`config.mk`:
```
export PLATFORM = ihp-sg13g2
export DESIGN_NAME = voice_mixer
export DESIGN_NICKNAME = d
export VERILOG_FILES = /design/src/rtl/synth_pkg.sv /design/src/rtl/mix_saturate.sv /design/src/rtl/voice_mixer.sv
export SDC_FILE = /design/constraint.sdc
export NUM_CORES = 2
export LEC_CHECK = 0
export BUFFER_PORTS_ARGS = -buffer_cell sg13g2_buf_2
export CORE_ASPECT_RATIO = 0.5
export CORE_MARGIN = 24
export CORE_UTILIZATION = 40
export DETAILED_ROUTE_END_ITERATION = 10
export GPL_TIMING_DRIVEN = 0
export PLACE_DENSITY = 0.59
export SKIP_CTS_REPAIR_TIMING = 1
export SYNTH_ARGS = -nofsm -noshare
export SYNTH_HDL_FRONTEND = slang
export SYNTH_SLANG_ARGS = --single-unit
```
`constraint.sdc`:
```
create_clock -name clk -period 11.3 [get_ports clk]
set_clock_uncertainty 0.15 [all_clocks]
set_input_delay 2.26 -clock clk [delete_from_list [all_inputs] [get_ports clk]]
set_output_delay 2.26 -clock clk [all_outputs]
set_load 0.01 [all_outputs]
```
`src/rtl/synth_pkg.sv`:
```
// Shared constants, sample type and helpers for the synth audio path.
package synth_pkg;

  localparam int unsigned AUDIO_WIDTH    = 32;
  localparam int unsigned NUM_VOICES     = 8;
  localparam int unsigned MIX_LATENCY    = 5;
  localparam int unsigned OUT_WIDTH      = 24;
  localparam int unsigned CLIP_CNT_WIDTH = 16;
  localparam int unsigned VOL_WIDTH      = 4;
  localparam int unsigned ACT_WIDTH      = 4;

  typedef logic signed [AUDIO_WIDTH-1:0] sample_t;

  // Number of gated voices in a note_on vector.
  function automatic logic [ACT_WIDTH-1:0] popcount(input logic [NUM_VOICES-1:0] v);
    logic [ACT_WIDTH-1:0] n;
    n = '0;
    for (int i = 0; i < int'(NUM_VOICES); i++) begin
      n = n + ACT_WIDTH'(v[i]);
    end
    return n;
  endfunction

endpackage

```
`src/rtl/mix_saturate.sv`:
```
// Registered saturation stage: clamps a wide signed value to SAT_W bits and
// keeps the top OUT_W bits of the clamped result, flagging any clamp.
module mix_saturate #(
  parameter int unsigned IN_W  = 35,
  parameter int unsigned SAT_W = 32,
  parameter int unsigned OUT_W = SAT_W
) (
  input  logic                    clk,
  input  logic                    rst,
  input  logic                    valid_i,
  input  logic signed [IN_W-1:0]  data_i,
  output logic                    valid_o,
  output logic signed [OUT_W-1:0] data_o,
  output logic                    clip_o,
  output logic                    clip_c
);

  localparam int unsigned EXT_W = IN_W - SAT_W;
  localparam logic signed [IN_W-1:0] MAX_V = {{(EXT_W+1){1'b0}}, {(SAT_W-1){1'b1}}};
  localparam logic signed [IN_W-1:0] MIN_V = {{(EXT_W+1){1'b1}}, {(SAT_W-1){1'b0}}};

  logic                    hi_c;
  logic                    lo_c;
  logic signed [OUT_W-1:0] data_d;
  logic signed [OUT_W-1:0] data_q;
  logic                    valid_q;
  logic                    clip_q;

  // Range check and clamp; the in-range path truncates the low bits.
  always_comb begin
    hi_c   = (data_i > MAX_V);
    lo_c   = (data_i < MIN_V);
    clip_c = hi_c | lo_c;
    data_d = data_i[SAT_W-1 -: OUT_W];
    if (hi_c) begin
      data_d = {1'b0, {(OUT_W-1){1'b1}}};
    end else if (lo_c) begin
      data_d = {1'b1, {(OUT_W-1){1'b0}}};
    end
  end

  // Output register: data holds between samples, valid and clip are pulses.
  always_ff @(posedge clk or posedge rst) begin
    if (rst) begin
      valid_q <= 1'b0;
      clip_q  <= 1'b0;
      data_q  <= '0;
    end else begin
      valid_q <= valid_i;
      clip_q  <= valid_i & clip_c;
      if (valid_i) begin
        data_q <= data_d;
      end
    end
  end

  assign valid_o = valid_q;
  assign clip_o  = clip_q;
  assign data_o  = data_q;

endmodule

```
`src/rtl/voice_mixer.sv`:
```
// Eight-voice mono mixer: capture, three-level adder tree, volume shift,
// saturate. Also reports active voice count and clip statistics.
module voice_mixer
  import synth_pkg::*;
(
  input  logic                        clk,
  input  logic                        rst,
  input  sample_t                     voice_1_in,
  input  sample_t                     voice_2_in,
  input  sample_t                     voice_3_in,
  input  sample_t                     voice_4_in,
  input  sample_t                     voice_5_in,
  input  sample_t                     voice_6_in,
  input  sample_t                     voice_7_in,
  input  sample_t                     voice_8_in,
  input  logic [NUM_VOICES-1:0]       note_on,
  input  logic                        data_valid_in,
  input  logic [VOL_WIDTH-1:0]        volume,
  input  logic                        clip_clr,
  output logic signed [OUT_WIDTH-1:0] mix_out,
  output logic                        mix_valid,
  output logic                        clip,
  output logic [CLIP_CNT_WIDTH-1:0]   clip_count,
  output logic [ACT_WIDTH-1:0]        active_count
);

  localparam int unsigned S1_W = AUDIO_WIDTH + 1;
  localparam int unsigned S2_W = AUDIO_WIDTH + 2;
  localparam int unsigned S3_W = AUDIO_WIDTH + 3;
  localparam int unsigned S1_N = NUM_VOICES / 2;
  localparam int unsigned S2_N = NUM_VOICES / 4;

  sample_t                  voice_c [NUM_VOICES];
  sample_t                  voice_q [NUM_VOICES];
  logic [VOL_WIDTH-1:0]     vol0_q, vol1_q, vol2_q, vol3_q;
  logic                     v0_q, v1_q, v2_q, v3_q;
  logic [ACT_WIDTH-1:0]     act_q;
  logic signed [S1_W-1:0]   sum1_d [S1_N];
  logic signed [S1_W-1:0]   sum1_q [S1_N];
  logic signed [S2_W-1:0]   sum2_d [S2_N];
  logic signed [S2_W-1:0]   sum2_q [S2_N];
  logic signed [S3_W-1:0]   sum3_d;
  logic signed [S3_W-1:0]   sum3_q;
  logic signed [S3_W-1:0]   shifted_c;
  logic                     sat_clip_c;
  logic [CLIP_CNT_WIDTH-1:0] clip_cnt_d;
  logic [CLIP_CNT_WIDTH-1:0] clip_cnt_q;

  // Gather the voice ports into an array for the tree.
  always_comb begin
    voice_c[0] = voice_1_in;
    voice_c[1] = voice_2_in;
    voice_c[2] = voice_3_in;
    voice_c[3] = voice_4_in;
    voice_c[4] = voice_5_in;
    voice_c[5] = voice_6_in;
    voice_c[6] = voice_7_in;
    voice_c[7] = voice_8_in;
  end

  // S0: capture voices, volume and voice count with the sample.
  always_ff @(posedge clk or posedge rst) begin
    if (rst) begin
      for (int i = 0; i < int'(NUM_VOICES); i++) begin
        voice_q[i] <= '0;
      end
      vol0_q <= '0;
      v0_q   <= 1'b0;
      act_q  <= '0;
    end else begin
      v0_q <= data_valid_in;
      if (data_valid_in) begin
        voice_q <= voice_c;
        vol0_q  <= volume;
        act_q   <= popcount(note_on);
      end
    end
  end

  // Adder tree next-state: each level grows one bit, so no level can overflow.
  always_comb begin
    for (int i = 0; i < int'(S1_N); i++) begin
      sum1_d[i] = S1_W'(voice_q[2*i]) + S1_W'(voice_q[2*i+1]);
    end
    for (int i = 0; i < int'(S2_N); i++) begin
      sum2_d[i] = S2_W'(sum1_q[2*i]) + S2_W'(sum1_q[2*i+1]);
    end
    sum3_d = S3_W'(sum2_q[0]) + S3_W'(sum2_q[1]);
  end

  // S1..S3 registers; each level loads only behind a valid sample.
  always_ff @(posedge clk or posedge rst) begin
    if (rst) begin
      for (int i = 0; i < int'(S1_N); i++) begin
        sum1_q[i] <= '0;
      end
      for (int i = 0; i < int'(S2_N); i++) begin
        sum2_q[i] <= '0;
      end
      sum3_q <= '0;
      vol1_q <= '0;
      vol2_q <= '0;
      vol3_q <= '0;
      v1_q   <= 1'b0;
      v2_q   <= 1'b0;
      v3_q   <= 1'b0;
    end else begin
      v1_q <= v0_q;
      v2_q <= v1_q;
      v3_q <= v2_q;
      if (v0_q) begin
        sum1_q <= sum1_d;
        vol1_q <= vol0_q;
      end
      if (v1_q) begin
        sum2_q <= sum2_d;
        vol2_q <= vol1_q;
      end
      if (v2_q) begin
        sum3_q <= sum3_d;
        vol3_q <= vol2_q;
      end
    end
  end

  // S4: volume attenuation, arithmetic shift rounds toward minus infinity.
  assign shifted_c = sum3_q >>> vol3_q;

  // S5: clamp to the voice sample range and keep the top output bits.
  mix_saturate #(
    .IN_W  (S3_W),
    .SAT_W (AUDIO_WIDTH),
    .OUT_W (OUT_WIDTH)
  ) u_sat (
    .clk     (clk),
    .rst     (rst),
    .valid_i (v3_q),
    .data_i  (shifted_c),
    .valid_o (mix_valid),
    .data_o  (mix_out),
    .clip_o  (clip),
    .clip_c  (sat_clip_c)
  );

  // Clip counter next-state: clear has priority, count saturates at all-ones.
  always_comb begin
    clip_cnt_d = clip_cnt_q;
    if (clip_clr) begin
      clip_cnt_d = '0;
    end else if (v3_q && sat_clip_c && !(&clip_cnt_q)) begin
      clip_cnt_d = clip_cnt_q + CLIP_CNT_WIDTH'(1);
    end
  end

  // Clip counter register, updated on the same edge that presents the clip.
  always_ff @(posedge clk or posedge rst) begin
    if (rst) begin
      clip_cnt_q <= '0;
    end else begin
      clip_cnt_q <= clip_cnt_d;
    end
  end

  assign clip_count   = clip_cnt_q;
  assign active_count = act_q;

endmodule

```
==> metrics.md <==
| Metric | Value |
|---|---|
| Htree depth | 4 |
| Top delay family on crit path | buffers and inverters |
| Initial antenna violation count | 0 |
| Post-Syn Area per Cell | 16.1 um^2 |
| Core Area | 151,000 um^2 |
| Most numerous cell in the Yosys netlist | dfrbpq_1 |
| First-pass GRT wire length | 211 mm |
| Die footprint | 197,000 um^2 |
| Setup total negative slack | 0 ps |
| N_diodes | 0 |
| Worst-path fanout max | 8 |
| Footprint of the multi-input gates | 30,200 um^2 |
| Crit-path slowest cell | buf_1 |
| Root Buffer | buf_16 |
| Avg WL per Cell | 32.5 um |
| Fin worst setup slack | 7030 ps |
| Fmax | 234 MHz |
| Die height | 326 um |
| CTS sink count | 549 |
| Status | finished, violations left |
| FF+latch count, synth | 549 |
| CP Data Arrival Time | 4350 ps |
| Hold Fails Final Rpt | 0 |
| CP most frequent cell | buf_1 |
| Wirelength, routed | 144 mm |
| Overall power | 8.12 mW |
| Leading post-synthesis cells by cell area | dfrbpq_1 (43%), mux2_1 (11%), xnor2_1 (7.8%) |
| Initial core utilization | 40.9% |
| Critical path required time | 11,380 ps |
| Post-Place Cells | 4,346 |
| Post-Synthesis Cells | 3,837 |
| Total congestion overflow | 0 |
| Initial DRC count | 1,487 |
| Final ANT Viol Nets | 0 |
| Synth Flop Type | dfrbpq_1 |
| Top Ports | 318 |
| Row cnt | 72 |
| Non-Filler Instances | 4,444 |
| Cell accounting for the most synthesized area | dfrbpq_1 |
| Max-fanout violation count | 1 |
| Max cap viols | 0 |
| Cells along the critical path | buf_2 > buf_1 > buf_1 > buf_1 > buf_1 > buf_1 > mux2_1 |
| Reg area | 26,900 um^2 |
| Crit-path max cell delay | 480 ps |
| Total CTS buffers | 86 |
| Post-synth top area share | 43.4% |
| Port-buffer cells | 312 |
| Failing checks | max-fanout violations |
| Vias in the first global route | 28.4k |
| Area delta synth->final | 14.0% |
| Max Slew Vio Count | 0 |
| Syn_nets | 4,109 |
| # DRC | 0 |
| Leakage power | 5510 nW |
| Register area share after synthesis | 43.4% |
| Drt first pass iters | 5 |
| Pwr/cell area | 115 nW/um^2 |
| HPWL Detailed | 118 mm |
| Pin count of the biggest net entering global routing | 17 |
| Clk slew on worst S/H paths | 30 ps |
| Vias/cell | 6.15 |
| Clk Latency, worst-skew pair | 350 ps |
| Via count | 27.3k |
| Final Util | 46.6% |
| Die Width | 604 um |
| Layout cell share with drive strength beyond 1 | 11.4% |
| TritonCTS clock tree | done |
| Worst-Margin Slew | 609 ps |
| GR Util All Layers | 9.27% |
| Fillers | 8,825 |
| RSZ-0062 raised after global routing | false |
| Most frequent cells after synthesis | dfrbpq_1 (549), buf_1 (434), mux2_1 (387) |
| Peak VDD IR | 0.00258 V |
| Slew headroom | 75.7% |
| Worst slack at placement | 6530 ps |
| Routability cong. | 0.467 |
| # Taps | 0 |
| Crit. End Element | register |
| Setup-failing EPs final | 0 |
| Max Root-Sink Buffers | 3 |
| Synth warnings | 1 |
| CP Buf/Inv Count | 6 |
| Mapped cell area | 61,900 um^2 |
| Cell variety after synth | 39 |
| Critical path type | input pin to register |
| Hold WC Path Type | register to register |
| Final min period | 4270 ps |
| Fin nets | 4,706 |
| CP Launch Type | input pin |
| Period utilisation layout | 37.8% |
## power breakdown
group / internal, mW / total [mW] / switching [mW]
registers: 3.25 / 3.41 / 0.162
clock network: 1.25 / 1.90 / 0.647
logic: 1.27 / 2.81 / 1.53
## stage by stage
stage	hold WS [ps]	instance area, um^2
4_1_cts	59.3	70600
2_1_floorplan	41.1	61900
3_3_place_gp	46.9	64700
5_1_grt	66.8	70600
3_5_place_dp	53.5	66200
6_report	61.0	70600
## worst paths after layout
| path | depth (start not counted) | from | slack, ps | to |
|---|---|---|---|---|
| worst max-delay path | 7 | data_valid_in | 7030 | voice_q[223]$_DFFE_PP0P_ |
| worst min-delay path | 0 | v1_q$_DFF_PP0_ | 60 | v2_q$_DFF_PP0_ |
| worst max register to register | 18 | sum1_q[33]$_DFFE_PP0P_ | 8120 | sum2_q[31]$_DFFE_PP0P_ |
| worst min register to register | 0 | v1_q$_DFF_PP0_ | 60 | v2_q$_DFF_PP0_ |
| max in group asynchronous | 9 | rst | 7410 | voice_q[102]$_DFFE_PP0P_ |
| min in group asynchronous | 4 | rst | 2480 | vol3_q[0]$_DFFE_PP0P_ |
## logic make-up after synthesis
family	Yosys count	share of synthesized area [%]
buf+inv	613	7.79
compound gates	744	11.8
xor+xnor	448	10.5
simple gates	1095	15.0
mux	388	11.4
flops	549	43.4
## flip-flops by register name (all words and copies together) (netlist names), 4 cells and up
name and cells:
vol0_q 4, active_count 4, sum3_q 27, u_sat.data_o 24
voice_q 256, vol2_q 4, vol3_q 4, clip_count 16
vol1_q 4, sum1_q 132, sum2_q 68
## final cells by class
cell class / instances / area share (%)
timing repair buffer: 509 / 6.03
multi-input combinational: 2675 / 42.8
buffer: 504 / 5.98
sequential: 549 / 38.1
clock buffer: 98 / 6.27
inverter: 109 / 0.856
## worst register-to-register path: cells and delay by family, from the launching register on
kind                      cells  stage delay, ps
buffers and inverters         2             190
and+or+nand+nor               9            1320
DFF                           1             240
AOI/OAI and AO/OA             6             880
xor gates and xnor gates      1             260
## routing by layer
layer   GRT usage [%]  share of wire (%)  routed length (um)  up-vias
Metal1              -                  -                   -    14400
Metal2           20.9                 50               72500    12500
Metal3           16.4                 48               69100      431
Metal4          0.182                1.9                2780        6
Metal5              0              0.025                  36        -
## placed cells by master (no fill, tap or decap), types with 37 or more instances in the layout
cell,n
a22oi_1,53
nand3_1,85
xor2_1,114
buf_16,98
nor2_1,363
a21oi_1,302
a221oi_1,38
nor3_1,73
xnor2_1,334
nand2b_1,43
nand4_1,37
and2_1,60
buf_2,343
nor2b_1,50
o21ai_1,277
dfrbpq_1,549
buf_1,631
mux2_1,387
inv_1,105
a21o_1,69
or2_1,63
nand2_1,225
(Power assumes the default switching activity.)
